<file path="config.mk">
export PLATFORM = asap7
export DESIGN_NAME = trap_csr_unit
export DESIGN_NICKNAME = d
export VERILOG_FILES = /design/src/rtl/csr_defs.sv /design/src/rtl/csr_counter64.sv /design/src/rtl/trap_csr_unit.sv
export SDC_FILE = /design/constraint.sdc
export NUM_CORES = 1
export LEC_CHECK = 0
export ABC_AREA = 1
export BUFFER_PORTS_ARGS = -buffer_cell BUFx4_ASAP7_75t_R
export CAP_MARGIN = 15
export CORE_ASPECT_RATIO = 2
export CORE_UTILIZATION = 25
export CORNER = WC
export CTS_CLUSTER_SIZE = 14
export DETAILED_ROUTE_END_ITERATION = 10
export PLACE_DENSITY = 0.48
export SETUP_SLACK_MARGIN = 10.0
export SLEW_MARGIN = 20
export SYNTH_ARGS = -nofsm -noshare
export SYNTH_HDL_FRONTEND = slang
export SYNTH_SLANG_ARGS = --single-unit
</file>
<file path="constraint.sdc">
# times in ps, capacitances in fF
create_clock -name clk -period 1037 [get_ports clk]
set_clock_uncertainty 15 [all_clocks]
set_input_delay 51.85 -clock clk [delete_from_list [all_inputs] [get_ports clk]]
set_output_delay 51.85 -clock clk [all_outputs]
set_load 0.5 [all_outputs]
</file>
<file path="src/rtl/csr_defs.sv">
// Machine-mode CSR addresses, CSR op encoding and mstatus layout shared by the
// trap/CSR unit and its counters.
package csr_defs;

  localparam logic [11:0] CSR_MSTATUS  = 12'h300;
  localparam logic [11:0] CSR_MTVEC    = 12'h305;
  localparam logic [11:0] CSR_MSCRATCH = 12'h340;
  localparam logic [11:0] CSR_MEPC     = 12'h341;
  localparam logic [11:0] CSR_MCAUSE   = 12'h342;
  localparam logic [11:0] CSR_MTVAL    = 12'h343;
  localparam logic [11:0] CSR_MCYCLE   = 12'hB00;
  localparam logic [11:0] CSR_MCYCLEH  = 12'hB80;
  localparam logic [11:0] CSR_MHARTID  = 12'hF14;

  localparam int MSTATUS_MIE_BIT  = 3;
  localparam int MSTATUS_MPIE_BIT = 7;

  typedef enum logic [1:0] {
    CSR_OP_NONE = 2'd0,
    CSR_OP_RW   = 2'd1,
    CSR_OP_RS   = 2'd2,
    CSR_OP_RC   = 2'd3
  } csr_op_t;

  typedef enum logic {
    ST_IDLE     = 1'b0,
    ST_REDIRECT = 1'b1
  } trap_state_t;

  typedef struct packed {
    logic mie;
    logic mpie;
  } mstatus_t;

  // Only M-mode exists, so MPP is hardwired to 2'b11.
  function automatic logic [31:0] mstatus_pack(input mstatus_t s);
    logic [31:0] r;
    r                   = '0;
    r[12:11]            = 2'b11;
    r[MSTATUS_MIE_BIT]  = s.mie;
    r[MSTATUS_MPIE_BIT] = s.mpie;
    return r;
  endfunction

endpackage

</file>
<file path="src/rtl/csr_counter64.sv">
// 64-bit free-running counter with a write port per 32-bit half; a write to
// either half suppresses the increment for that cycle.
module csr_counter64 (
  input  logic        clk,
  input  logic        rst,
  input  logic        wr_lo,
  input  logic        wr_hi,
  input  logic [31:0] wdata,
  output logic [63:0] count
);

  always_ff @(posedge clk) begin
    if (!rst) begin
      count <= '0;
    end else if (wr_lo || wr_hi) begin
      if (wr_lo) count[31:0]  <= wdata;
      if (wr_hi) count[63:32] <= wdata;
    end else begin
      count <= count + 64'd1;
    end
  end

endmodule

</file>
<file path="src/rtl/trap_csr_unit.sv">
// Machine-mode trap entry/MRET sequencing and CSR file; issues a handshaked
// PC redirect to ifetch and stalls execute while the redirect is pending.
module trap_csr_unit
  import csr_defs::*;
#(
  parameter int               XLEN    = 32,
  parameter logic [XLEN-1:0]  HART_ID = '0
) (
  input  logic             clk,
  input  logic             rst,
  input  logic             csr_valid,
  input  csr_op_t          csr_op,
  input  logic [11:0]      csr_addr,
  input  logic [XLEN-1:0]  csr_wdata,
  input  logic             csr_wsuppress,
  output logic [XLEN-1:0]  csr_rdata,
  output logic             csr_illegal,
  input  logic             trap_valid,
  input  logic [XLEN-1:0]  trap_cause,
  input  logic [XLEN-1:0]  trap_pc,
  input  logic [XLEN-1:0]  trap_tval,
  input  logic             mret_valid,
  output logic             redirect_valid,
  output logic [XLEN-1:0]  redirect_pc,
  input  logic             redirect_ready,
  output logic             busy
);

  trap_state_t     state;
  mstatus_t        ms;
  logic [XLEN-1:0] mtvec, mepc, mcause, mtval, mscratch;
  logic [63:0]     mcycle;

  logic [XLEN-1:0] rd_val, wr_val;
  logic            mapped, wants_write, ro_write, bad, csr_we;
  logic            cyc_wr_lo, cyc_wr_hi;

  always_comb begin
    rd_val = '0;
    mapped = 1'b1;
    case (csr_addr)
      CSR_MSTATUS:  rd_val = mstatus_pack(ms);
      CSR_MTVEC:    rd_val = mtvec;
      CSR_MSCRATCH: rd_val = mscratch;
      CSR_MEPC:     rd_val = mepc;
      CSR_MCAUSE:   rd_val = mcause;
      CSR_MTVAL:    rd_val = mtval;
      CSR_MCYCLE:   rd_val = mcycle[31:0];
      CSR_MCYCLEH:  rd_val = mcycle[63:32];
      CSR_MHARTID:  rd_val = HART_ID;
      default:      mapped = 1'b0;
    endcase
  end

  // RS/RC with a zero source field are pure reads and may target read-only space.
  assign wants_write = (csr_op == CSR_OP_RW) || !csr_wsuppress;
  assign ro_write    = (csr_addr[11:10] == 2'b11) && wants_write;
  assign bad         = !mapped || ro_write || (csr_op == CSR_OP_NONE);
  assign csr_illegal = csr_valid && bad;
  assign csr_rdata   = bad ? '0 : rd_val;

  always_comb begin
    case (csr_op)
      CSR_OP_RW: wr_val = csr_wdata;
      CSR_OP_RS: wr_val = rd_val | csr_wdata;
      CSR_OP_RC: wr_val = rd_val & ~csr_wdata;
      default:   wr_val = rd_val;
    endcase
  end

  // A committing trap squashes the CSR write issued alongside it.
  assign csr_we    = csr_valid && !bad && wants_write && (state == ST_IDLE) && !trap_valid;
  assign cyc_wr_lo = csr_we && (csr_addr == CSR_MCYCLE);
  assign cyc_wr_hi = csr_we && (csr_addr == CSR_MCYCLEH);

  csr_counter64 u_mcycle (
    .clk   (clk),
    .rst   (rst),
    .wr_lo (cyc_wr_lo),
    .wr_hi (cyc_wr_hi),
    .wdata (wr_val),
    .count (mcycle)
  );

  always_ff @(posedge clk) begin
    if (!rst) begin
      state          <= ST_IDLE;
      ms             <= '0;
      mtvec          <= '0;
      mepc           <= '0;
      mcause         <= '0;
      mtval          <= '0;
      mscratch       <= '0;
      redirect_valid <= 1'b0;
      redirect_pc    <= '0;
      busy           <= 1'b0;
    end else begin
      if (csr_we) begin
        case (csr_addr)
          CSR_MSTATUS: begin
            ms.mie  <= wr_val[MSTATUS_MIE_BIT];
            ms.mpie <= wr_val[MSTATUS_MPIE_BIT];
          end
          CSR_MTVEC:    mtvec    <= {wr_val[XLEN-1:2], 2'b00};
          CSR_MSCRATCH: mscratch <= wr_val;
          CSR_MEPC:     mepc     <= {wr_val[XLEN-1:2], 2'b00};
          CSR_MCAUSE:   mcause   <= wr_val;
          CSR_MTVAL:    mtval    <= wr_val;
          default: ;
        endcase
      end

      // Assignments below follow the CSR write so MRET wins on mstatus.
      case (state)
        ST_IDLE: begin
          if (trap_valid) begin
            mepc           <= {trap_pc[XLEN-1:2], 2'b00};
            mcause         <= trap_cause;
            mtval          <= trap_tval;
            ms.mpie        <= ms.mie;
            ms.mie         <= 1'b0;
            redirect_pc    <= mtvec;
            redirect_valid <= 1'b1;
            busy           <= 1'b1;
            state          <= ST_REDIRECT;
          end else if (mret_valid) begin
            ms.mie         <= ms.mpie;
            ms.mpie        <= 1'b1;
            redirect_pc    <= mepc;
            redirect_valid <= 1'b1;
            busy           <= 1'b1;
            state          <= ST_REDIRECT;
          end
        end
        ST_REDIRECT: begin
          if (redirect_ready) begin
            redirect_valid <= 1'b0;
            busy           <= 1'b0;
            state          <= ST_IDLE;
          end
        end
        default: state <= ST_IDLE;
      endcase
    end
  end

  // Upstream must hold off while busy; anything arriving now is dropped.
  a_no_req_in_redirect: assert property (@(posedge clk) disable iff (!rst)
    (state == ST_REDIRECT) |-> !(csr_valid || trap_valid || mret_valid));

endmodule

</file>
==> summary.md, run 1 <==
| Metric | Value |
|---|---|
| Rel. slew slack | `20.2%` |
| Fraction of registers with async set/reset | `0%` |
| Reg2reg setup slack | `282 ps` |
| Die outline height | `50.9 µm` |
| Largest net degree at the start of global routing | `58` |
| Min-Delay Path Class | `input port to register` |
| Post-synth top area cell | `DFFHQNx1` |
| Aggregate global routing overflow | `0` |
| Pwr/cell area | `1880 mW/mm²` |
| M2 Routed Length | `4000 µm` |
| R2r startpoint | `u_mcycle.count[1]$_SDFFE_PN0P_` |
| Critical path type | `input port to output pin` |
| GPL Wtd Cong | `0.611` |
| Setup crit start kind | `input port` |
| HPWL after detailed placement | `9230 µm` |
| Post-CTS Setup Repair Bufs | `0` |
| Final #Nets | `2972` |
| GRT Resource Usage Total | `9.94%` |
| Rows | `180` |
| Drt pass-1 iters | `5` |
| Seq cells post-synth | `258` |
| Synth unique cells | `39` |
| Wire length on M4 | `704 µm` |
| CTS Buf Count | `22` |
| CP startpoint | `csr_addr[8]` |
| Slew Limit Fails | `0` |
| CTS tree | `built` |
| First-pass GRT wire length | `15600 µm` |
| Ports | `216` |
| Synth top area share | `25.1%` |
| Hold Path End | `mtval[29]$_SDFF_PN0_` |
| M3 Wirelength | `6130 µm` |
| Synth Area per Inst | `0.114 µm²` |
| Post-detailed-route count of antenna-violating nets | `0` |
| Initial core utilization | `25.2%` |
| CP arrival | `720 ps` |
| CP delay by family, top | `simple AND/OR/NAND/NOR gates` |
| Layout area overhead | `13.2%` |
| Outcome | `finished clean` |
| Top Metal Used | `M5` |
| Main flop type after synthesis | `DFFHQNx1` |
| Combinational power share | `19.1%` |
| DIE WIDTH | `26.5 µm` |
| I/O Buffers | `213` |
| Sw Share | `26.7%` |
| Worst setup EP type | `output pin` |
| Period utilization | `75.9%` |
| CTS Sinks | `258` |
| CTS Buffer Depth | `3` |
| WL final | `11400 µm` |
| CP required | `970 ps` |
| Die area | `0.00135 mm²` |
| Sequence of cells on the critical path | `BUFx4 > AND2x2 > NAND2x2 > NOR2x1 > NAND2x1 > NOR2x1 > BUFx3 > AO221x1 > AOI21x1 > AOI21x1 > BUFx4` |
| Vias after detailed routing | `24486` |
| Net Switching | `0.170 mW` |
| Syn_nets | `2775` |
| # diodes | `0` |
| Core area | `0.00119 mm²` |
| Worst vdd rail ir drop | `1.20 mV` |
| Synth Instances | `2626` |
| Max incr delay on CP | `107 ps` |
| Final Hold Vio Count | `0` |
| Int Pwr | `0.462 mW` |
| Final worst slack | `250 ps` |
| Crit Reg-Reg Endpoint | `u_mcycle.count[59]$_SDFFE_PN0P_` |
| Slew at the pin closest to its max-slew limit | `255 ps` |
| Final count of negative-setup-slack endpoints | `0` |
| Hold path depth | `5` |
| Wire length per cell | `3.60 µm` |
| Fin crit period | `787 ps` |
| Htree depth | `1` |
| DR vias/cell | `7.69` |
| Ys Warns | `1` |
| Residual DRC count | `0` |
| Clock network fraction of design power | `41.2%` |
| Synth top area cells | `DFFHQNx1 (25%), NOR2x1 (12%), AOI21x1 (8.3%)` |
| R2R depth | `12` |
| DRT iter0 DRCs | `340` |
| Fin Setup TNS | `0 ps` |
| Clock-pin slew on the worst setup and hold paths | `18 ps` |
| Layout cell share with drive strength beyond 1 | `22.5%` |
| Worst-path maximum fanout | `23` |
| Synthesized area | `299 µm²` |
| Worst skew pair latency | `114 ps` |
| Power share of the sequential group | `39.6%` |
| WP buf/inv | `3` |
| Place WS | `258 ps` |
| Vias in the first global route | `21312` |
| Max Cap Violations | `0` |
| Pleak | `4250 nW` |
| Worst hold start | `trap_tval[29]` |
| Unrepaired setup endpoints after global routing | `false` |
| CTS root buffer | `BUFx16f` |
| Register area share after synthesis | `25.1%` |
| Max Fclk | `1.27 GHz` |
| CP max stage cell | `BUFx3` |
cell usage in the layout, fill, tap and decap left out, types with 44 or more instances in the layout:
| master | Yosys | routed |
|---|---|---|
| NOR2x1 | 409 | 409 |
| DFFHQNx1 | 258 | 258 |
| OAI21x1 | 210 | 210 |
| AND3x1 | 44 | 44 |
| BUFx2 | 130 | 105 |
| AOI21x1 | 213 | 213 |
| INVx1 | 336 | 333 |
| NAND2x1 | 284 | 284 |
| AO21x1 | 212 | 210 |
| OA21x2 | 114 | 114 |
| BUFx4 | 5 | 212 |
metal layers:
layer | up-vias | GRT usage [%]
M7 | - | 0
M6 | 0 | 0
M5 | 0 | 3.57
M4 | 195 | 1.69
M3 | 1217 | 22.7
M2 | 14006 | 19.8
M1 | 9068 | -
synthesized netlist by cell type, types with 20 or more instances:
| cell | number |
|---|---|
| NOR2x1 | 409 |
| INVx1 | 336 |
| NAND2x1 | 284 |
| DFFHQNx1 | 258 |
| AOI21x1 | 213 |
| AO21x1 | 212 |
| OAI21x1 | 210 |
| BUFx2 | 130 |
| OA21x2 | 114 |
| AND3x1 | 44 |
| AOI22x1 | 41 |
| AND2x2 | 37 |
| NAND3x1 | 32 |
| OAI22x1 | 29 |
| XOR2x2 | 28 |
| AO22x1 | 27 |
| BUFx3 | 25 |
| AOI221x1 | 22 |
| AO32x1 | 21 |
| OA22x2 | 21 |
| AOI211x1 | 20 |
| NOR2x2 | 20 |
through the flow:
stage | total power, mW | instance area (µm²) | std cells | hold WS, ps | util [%]
detailed placement | 0.378 | 323 | 3086 | 70.3 | 27.3
global route | 0.653 | 339 | 3183 | 7.77 | 28.5
floorplan | 0.344 | 299 | 2626 | 67.4 | -
global placement | 0.378 | 323 | 3084 | 70.7 | 27.2
CTS | 0.640 | 339 | 3183 | 0.0615 | 28.5
finish | 0.637 | 339 | 3183 | 9.58 | 28.5
worst max-delay path by stage:
stage               depth (start not counted)                               to
floorplan                                  12  u_mcycle.count[59]$_SDFFE_PN0P_
global placement                           11  u_mcycle.count[62]$_SDFFE_PN0P_
detailed placement                         11  u_mcycle.count[62]$_SDFFE_PN0P_
CTS                                        11                    csr_rdata[11]
global route                               11                    csr_rdata[11]
finish                                     11                    csr_rdata[11]
registers in the layout (all words and copies together), names as in the netlist:
register / count
state: 1
mtvec: 30
u_mcycle.count: 64
mscratch: 32
mcause: 32
mepc: 32
redirect_pc: 32
busy: 1
mtval: 32
ms: 2
what timing repair did:
| action | CTS | global route |
|---|---|---|
| hold buffers | 73 | 0 |
| gates resized for setup | 0 | 0 |
| endpoints found under the hold margin | 91 | 0 |
layout make-up:
cell class                 instances  area [µm²]
clock buffer                      23        9.71
clock inverter                     1       0.321
fill                            5617         848
inverter                         347        15.4
multi-input combinational       1853         195
sequential                       258        75.2
tap                              360        10.5
timing repair buffer             341        32.1
cell families (layout without fill, tap and decap cells):
group / Yosys count / after routing / share of synthesized area (%)
compound gates: 947 / 947 / 36.4
xor+xnor: 29 / 29 / 1.55
buf+inv: 515 / 712 / 9.56
flops: 258 / 258 / 25.1
simple gates: 877 / 877 / 27.4
worst register-to-register path: stages, from the launching register on:
cell and delay [ps]:
DFFHQNx1 127, NOR3x1 71, NAND2x1 45, NOR2x1 34
NAND2x1 54, NOR2x2 64, NAND2x1 76, NOR2x1 67
NAND2x1 76, NOR2x1 38, NOR2x1 22, NAND2x1 24
AOI21x1 19
power by group through the flow:
stage,clock [mW],combinational [mW],sequential (mW)
6_report,0.263,0.122,0.253
3_3_place_gp,0,0.118,0.259
3_5_place_dp,0,0.119,0.259
2_1_floorplan,0,0.0858,0.258
4_1_cts,0.265,0.123,0.253
5_1_grt,0.273,0.128,0.253
Power figures use the tool's default switching activity.
==> run 2: changes to the inputs <==
PLACE_DENSITY = 0.5   (was 0.48)
clock period = 690 ps   (was 1037 ps; I/O delays follow)
==> run 2 against run 1 <==
Effect of this change: global-route usage grew 0.17 points; first-iteration DRC count up 11%; count of clock-buffer cells in the layout unchanged; total power up 51%; critical path depth did not move; register-to-register slack got worse by 190 ps; clock power up 49%.
==> summary.md, run 2 (synthesized netlist as in run 1, its figures left out) <==
| Metric | Value |
|---|---|
| Max Fclk | `1.65 GHz` |
| Pwr/cell area | `2750 mW/mm² (+46%)` |
| Worst skew pair latency | `113 ps (about the same)` |
| CTS Buffer Depth | `3 (unchanged)` |
| # diodes | `0 (unchanged)` |
| Pleak | `4530 nW (+6.5%)` |
| Post-detailed-route count of antenna-violating nets | `0 (unchanged)` |
| Outcome | `finished clean` |
| Drt pass-1 iters | `4 (-1)` |
| Rows | `180 (unchanged)` |
| Vias in the first global route | `22149 (+3.9%)` |
| Util after Layout | `29.5% (+0.94 points)` |
| Htree depth | `1 (unchanged)` |
| Initial core utilization | `25.2% (unchanged)` |
| Final worst slack | `85.0 ps (-165 ps)` |
| Fin Setup TNS | `0 ps (unchanged)` |
| CP required | `641 ps (-330 ps)` |
| Vias after detailed routing | `24876 (+1.6%)` |
| Setup crit start kind | `input port` |
| HPWL after detailed placement | `9490 µm (+2.8%)` |
| Hold Path End | `mcause[21]$_SDFF_PN0_` |
| First-pass GRT wire length | `15800 µm (+1.8%)` |
| Residual DRC count | `0 (unchanged)` |
| Critical path type | `input port to output pin` |
| GPL Wtd Cong | `0.636 (+4.1%)` |
| CTS root buffer | `BUFx16f` |
| Most common library cell in the layout ignoring fill and taps | `NOR2x1` |
| Final Hold Vio Count | `0 (unchanged)` |
| Rel. slew slack | `22.8% (+2.6 points)` |
| Reg area | `75.2 µm² (unchanged)` |
| Post-CTS Hold Buffers | `122 (+67%)` |
| Most flop-heavy register | `u_mcycle.count` |
| Worst setup EP type | `output pin` |
| R2r startpoint | `u_mcycle.count[7]$_SDFFE_PN0P_` |
| Post-CTS Setup Repair Bufs | `0 (unchanged)` |
| Min-Delay Path Class | `input port to register` |
| Worst-path maximum fanout | `11 (-52%)` |
| Filler cells | `5654 (+0.66%)` |
| Final #Nets | `3103 (+4.4%)` |
| Layout area overhead | `16.9%` |
| CTS Buf Count | `22 (unchanged)` |
| CP arrival | `556 ps (-165 ps)` |
| Slew at the pin closest to its max-slew limit | `247 ps (-8.37 ps)` |
| DR vias/cell | `7.51 (-2.4%)` |
| Slew Limit Fails | `0 (unchanged)` |
| I/O Buffers | `213 (unchanged)` |
| R2R depth | `11 (-1)` |
| Footprint of the multi-input gates | `195 µm² (unchanged)` |
| GRT Resource Usage Total | `10.1% (+0.17 points)` |
| Layout cell share with drive strength beyond 1 | `26.0% (+3.4 points)` |
| Period utilization | `87.7%` |
| Reg2reg setup slack | `97 ps (-186 ps)` |
| Place WS | `32.8 ps (-225 ps)` |
| Worst vdd rail ir drop | `1.60 mV (+33%)` |
| Post-CTS sizing | `0 (unchanged)` |
| Final count of negative-setup-slack endpoints | `0 (unchanged)` |
| Die area | `0.00135 mm² (unchanged)` |
| Number of flip-flops in the largest register | `64 (unchanged)` |
| Largest net degree at the start of global routing | `53 (-8.6%)` |
| WL final | `11600 µm (+1.3%)` |
| Worst hold start | `trap_cause[21]` |
| CTS tree | `built` |
| Crit Reg-Reg Endpoint | `u_mcycle.count[49]$_SDFFE_PN0P_` |
| CTS Sinks | `258 (unchanged)` |
| WHS | `11.2 ps (+1.64 ps)` |
| Core area | `0.00119 mm² (unchanged)` |
| Clock-pin slew on the worst setup and hold paths | `19 ps (about the same)` |
| DIE WIDTH | `26.5 µm (unchanged)` |
| Die outline height | `50.9 µm (unchanged)` |
| Ports | `216 (unchanged)` |
| Commonest cells after routing, fill and taps aside | `NOR2x1 (409), INVx1 (333), NAND2x1 (284)` |
| DRT iter0 DRCs | `378 (+11%)` |
| Max Cap Violations | `0 (unchanged)` |
| Wire length per cell | `3.50 µm (-2.7%)` |
| Hold path depth | `6 (+1)` |
| Unrepaired setup endpoints after global routing | `false` |
| Aggregate global routing overflow | `0 (unchanged)` |
| Fin crit period | `605 ps` |
-- run 2: how the worst max path moves through the flow --
stage | start | to | slack, ps | depth (start not counted)
after CTS | csr_addr[2] | csr_rdata[13] | 96 | 11
after detailed placement | csr_addr[9] | mcause[15]$_SDFF_PN0_ | 33 | 14
after global routing | csr_addr[8] | csr_rdata[17] | 75 | 10
after floorplan | u_mcycle.count[0]$_SDFFE_PN0P_ | u_mcycle.count[59]$_SDFFE_PN0P_ | 133 | 12
after global placement | csr_addr[9] | mcause[19]$_SDFF_PN0_ | 39 | 14
final | csr_addr[1] | csr_rdata[13] | 85 | 11
-- run 2: final cells by class --
class	count	share of cell area, %
Multi-Input combinational cell	1853	55.9
Sequential cell	258	21.5
Timing Repair Buffer	472	12.4
Inverter	347	4.41
Tap cell	360	3.00
Clock buffer	23	2.78
Clock inverter	1	0.0917
-- run 2: critical path, cell delays in order --
cell and delay [ps]:
BUFx4 38, NOR2x2 32, NAND2x2 43, NOR3x1 67, AND2x2 83, BUFx6f 51
AO22x1 57, AOI21x1 29, OAI21x1 22, OA21x2 48, BUFx4 44
-- run 2: layer usage --
layer / vias to the layer above / GRT usage (%) / share of wire [%] / routed length [µm]
M1: 9330 / - / - / -
M2: 14137 / 20.0 / 35 / 4020
M3: 1194 / 23.3 / 54 / 6260
M4: 215 / 1.61 / 5.8 / 668
M5: 0 / 3.76 / 5.6 / 651
M6: 0 / 0 / 0 / 0
M7: - / 0 / 0 / 0
-- run 2: stage by stage --
step           area [µm²]  cells  power [mW]
3_5_place_dp          331   3168       0.569
5_1_grt               350   3314       0.983
4_1_cts               350   3314       0.965
2_1_floorplan         299   2626       0.516
3_3_place_gp          331   3166       0.568
6_report              350   3314       0.961
-- run 2: where the power goes --
group / internal, mW / leakage, nW / switching, mW
combinational: 0.0774 / 3620 / 0.108
clock: 0.253 / 221 / 0.140
sequential: 0.370 / 680 / 0.00845
total: 0.700 / 4530 / 0.257
==> run 3: changes to the inputs <==
ABC_AREA = unset   (was 1)
REMOVE_ABC_BUFFERS = 1   (was unset)
==> run 3 against run 2 <==
Effect of this change: the run now ends with hold timing unresolved; first-iteration DRC count rose by 56%; critical path depth fell by 3; total power rose by 0.86%; maximum frequency fell by 3.3%; clock power rose by 3%; sequential power rose by 1%; non-clock buffer count rose by 33; combinational power fell by 4%; area after synthesis fell by 6.4%; critical path type is now register to register; sequential cell count did not move.
==> summary.md, run 3 <==
| Metric | Value |
|---|---|
| M3 Wirelength | `5090 µm (-19%)` |
| Post-detailed-route count of antenna-violating nets | `0 (unchanged)` |
| Main flop type after synthesis | `DFFHQNx1` |
| CTS Sinks | `258 (unchanged)` |
| Most flop-heavy register | `u_mcycle.count` |
| Final Total Pwr | `0.969 mW (+0.86%)` |
| CTS Buf Count | `22 (unchanged)` |
| Outcome | `finished, violations left` |
| WP buf/inv | `2 (-1)` |
| CTS tree | `built` |
| Synth top area share | `26.9% (+1.7 points)` |
| Max incr delay on CP | `108 ps (+25 ps)` |
| Clock network fraction of design power | `41.6% (+0.7 points)` |
| Core area | `0.00112 mm² (-6.0%)` |
| Commonest cells after routing, fill and taps aside | `DFFHQNx1 (257), BUFx2 (237), BUFx4 (213)` |
| Max Cap Violations | `0 (unchanged)` |
| Synth Area per Inst | `0.124 µm² (+8.6%)` |
| Int Pwr | `0.711 mW (+1.6%)` |
| Wire length per cell | `3.76 µm (+7.5%)` |
| Fin cells | `2823 (-15%)` |
| Critical path type | `register to register` |
| Setup crit start kind | `register` |
| CP arrival | `693 ps (+138 ps)` |
| Pleak | `4120 nW (-8.9%)` |
| I/O Buffers | `213 (unchanged)` |
| Worst-path maximum fanout | `10 (-1)` |
| Seq cells post-synth | `258 (unchanged)` |
| Period utilization | `90.7% (+3.0 points)` |
| Final #Nets | `2614 (-16%)` |
| Cell with the most instances after synthesis | `BUFx2` |
| GPL Wtd Cong | `0.608 (-4.3%)` |
| Min-Delay Path Class | `input port to register` |
| DR vias/cell | `8.96 (+19%)` |
| Layout area overhead | `15.1%` |
| HPWL after detailed placement | `7560 µm (-20%)` |
| Die area | `0.00127 mm² (-6.0%)` |
| WL final | `10600 µm (-8.5%)` |
| Final count of negative-setup-slack endpoints | `0 (unchanged)` |
| Aggregate global routing overflow | `0 (unchanged)` |
| Failing checks | `hold timing` |
| Post-synth top area cell | `DFFHQNx1` |
| Power share of the sequential group | `39.6% (+0.2 points)` |
| # diodes | `0 (unchanged)` |
| Worst vdd rail ir drop | `1.56 mV (-2.4%)` |
| Htree depth | `1 (unchanged)` |
| Sequence of cells on the critical path | `INVx1 > OR3x1 > AO221x1 > BUFx2 > OR3x1 > OA211x2 > NOR2x1 > OA211x2` |
| Combinational power share | `18.8% (-0.9 points)` |
| Slew at the pin closest to its max-slew limit | `242 ps (-4.78 ps)` |
| Ys Warns | `1 (unchanged)` |
| Max Fclk | `1.60 GHz (-3.3%)` |
| Final Hold Vio Count | `1 (+1)` |
| Drt pass-1 iters | `4 (unchanged)` |
| Residual DRC count | `0 (unchanged)` |
| CTS Buffer Depth | `3 (unchanged)` |
| CP max stage cell | `OR3x1` |
| Rel. slew slack | `24.3% (+1.5 points)` |
| Vias in the first global route | `21644 (-2.3%)` |
| Slew Limit Fails | `0 (unchanged)` |
| DIE WIDTH | `25.7 µm (-3.0%)` |
| Sw Share | `26.2% (-0.50 points)` |
| Worst setup EP type | `register` |
| Synth top area cells | `DFFHQNx1 (27%), BUFx2 (8.3%), OA211x2 (6.4%)` |
| WHS | `-0.851 ps (-12.1 ps)` |
| Rows | `175 (-2.8%)` |
| Wire length on M4 | `1180 µm (+77%)` |
| Synth Instances | `2264 (-14%)` |
| Clock-pin slew on the worst setup and hold paths | `19 ps (about the same)` |
| Util after Layout | `28.9% (-0.56 points)` |
| GRT Resource Usage Total | `9.56% (-0.55 points)` |
| Synthesized area | `280 µm² (-6.4%)` |
| M2 Routed Length | `4170 µm (+3.6%)` |
| Unrepaired setup endpoints after global routing | `false` |
| Place WS | `60.2 ps (+27.5 ps)` |
| Register area share after synthesis | `26.9% (+1.7 points)` |
| Worst skew pair latency | `111 ps (-2 ps)` |
| Vias after detailed routing | `25290 (+1.7%)` |
| Synth unique cells | `44 (+13%)` |
| Fin Setup TNS | `0 ps (unchanged)` |
| Die outline height | `49.3 µm (-3.1%)` |
| DRT iter0 DRCs | `590 (+56%)` |
| Most common library cell in the layout ignoring fill and taps | `DFFHQNx1` |
| Fraction of registers with async set/reset | `0% (unchanged)` |
| Placed Area | `302 µm² (-8.9%)` |
| Post-CTS Setup Repair Bufs | `0 (unchanged)` |
| Fin crit period | `626 ps (+20.7 ps)` |
| CTS root buffer | `BUFx16f` |
| Net Switching | `0.254 mW (-1.0%)` |
| Fin area | `322 µm² (-7.8%)` |
| Placed cells | `2650 (-16%)` |
| Layout cell share with drive strength beyond 1 | `40.5% (+15 points)` |
| Number of flip-flops in the largest register | `64 (unchanged)` |
| Largest net degree at the start of global routing | `69 (+30%)` |
| Pwr/cell area | `3010 mW/mm² (+9.4%)` |
| Initial core utilization | `25.1% (-0.094 points)` |
| Post-CTS Hold Buffers | `139 (+14%)` |
| Final worst slack | `64.2 ps (-20.7 ps)` |
| CP delay by family, top | `compound AO/OA/AOI/OAI gates` |
| Ports | `216 (unchanged)` |
| CP required | `758 ps (+117 ps)` |
| Synth top cells by count | `BUFx2 (318), DFFHQNx1 (258), AO21x1 (163)` |
| Post-CTS sizing | `0 (unchanged)` |
| First-pass GRT wire length | `14700 µm (-7.0%)` |
run 3: cell count changes after synthesis, moves of 79 or more:
cell	previous run	this run
BUFx2	130	318
OR3x1	8	131
INVx1	336	114
AOI21x1	213	106
NAND2x1	284	124
OAI21x1	210	26
NOR2x1	409	65
OR2x2	8	87
OR4x1	5	138
OA211x2	15	153
run 3: worst register-to-register path: cells and delay by family (launching register included):
family	cells	stage delay, ps
AOI/OAI and AO/OA	3	223
buffers and inverters	2	98
DFF	1	82
and+or+nand+nor	3	183
run 3: worst paths after layout:
kind                           from                               to  slack (ps)  cells after the start
setup / recovery   state$_SDFF_PN0_  u_mcycle.count[40]$_SDFFE_PN0P_          64                      8
hold / removal        trap_tval[29]             mtval[29]$_SDFF_PN0_        -0.9                      4
setup reg to reg   state$_SDFF_PN0_  u_mcycle.count[40]$_SDFFE_PN0P_          64                      8
hold reg to reg   busy$_SDFFE_PN0P_                busy$_SDFFE_PN0P_          64                      1
run 3: routing by layer:
metal / track usage, % / vias up / share of wire [%]
M1: - / 8904 / -
M2: 22.7 / 14367 / 39
M3: 19.6 / 1876 / 48
M4: 2.95 / 139 / 11
M5: 1.05 / 4 / 1.6
M6: 0 / 0 / 0
M7: 0 / - / 0
run 3: logic make-up (layout without fill, tap and decap cells):
| family | after synthesis | in the layout | synth area share [%] |
|---|---|---|---|
| compound gates | 735 | 735 | 34.1 |
| buf+inv | 443 | 652 | 10.5 |
| flops | 258 | 258 | 26.9 |
| xor+xnor | 6 | 6 | 0.343 |
| simple gates | 822 | 822 | 28.1 |
run 3: layout make-up:
cell class / instances / area (µm²)
fill: 5027 / 793
multi-input combinational: 1563 / 175
sequential: 258 / 75.2
timing repair buffer: 505 / 46.0
clock buffer: 31 / 10.3
tap: 350 / 10.2
inverter: 115 / 5.18
clock inverter: 1 / 0.117
run 3: power groups by stage:
stage / clock network, mW / registers [mW] / logic [mW]
floorplan: 0 / 0.392 / 0.101
global placement: 0 / 0.394 / 0.169
finish: 0.404 / 0.384 / 0.182
CTS: 0.405 / 0.384 / 0.180
global route: 0.416 / 0.384 / 0.189
detailed placement: 0 / 0.394 / 0.169
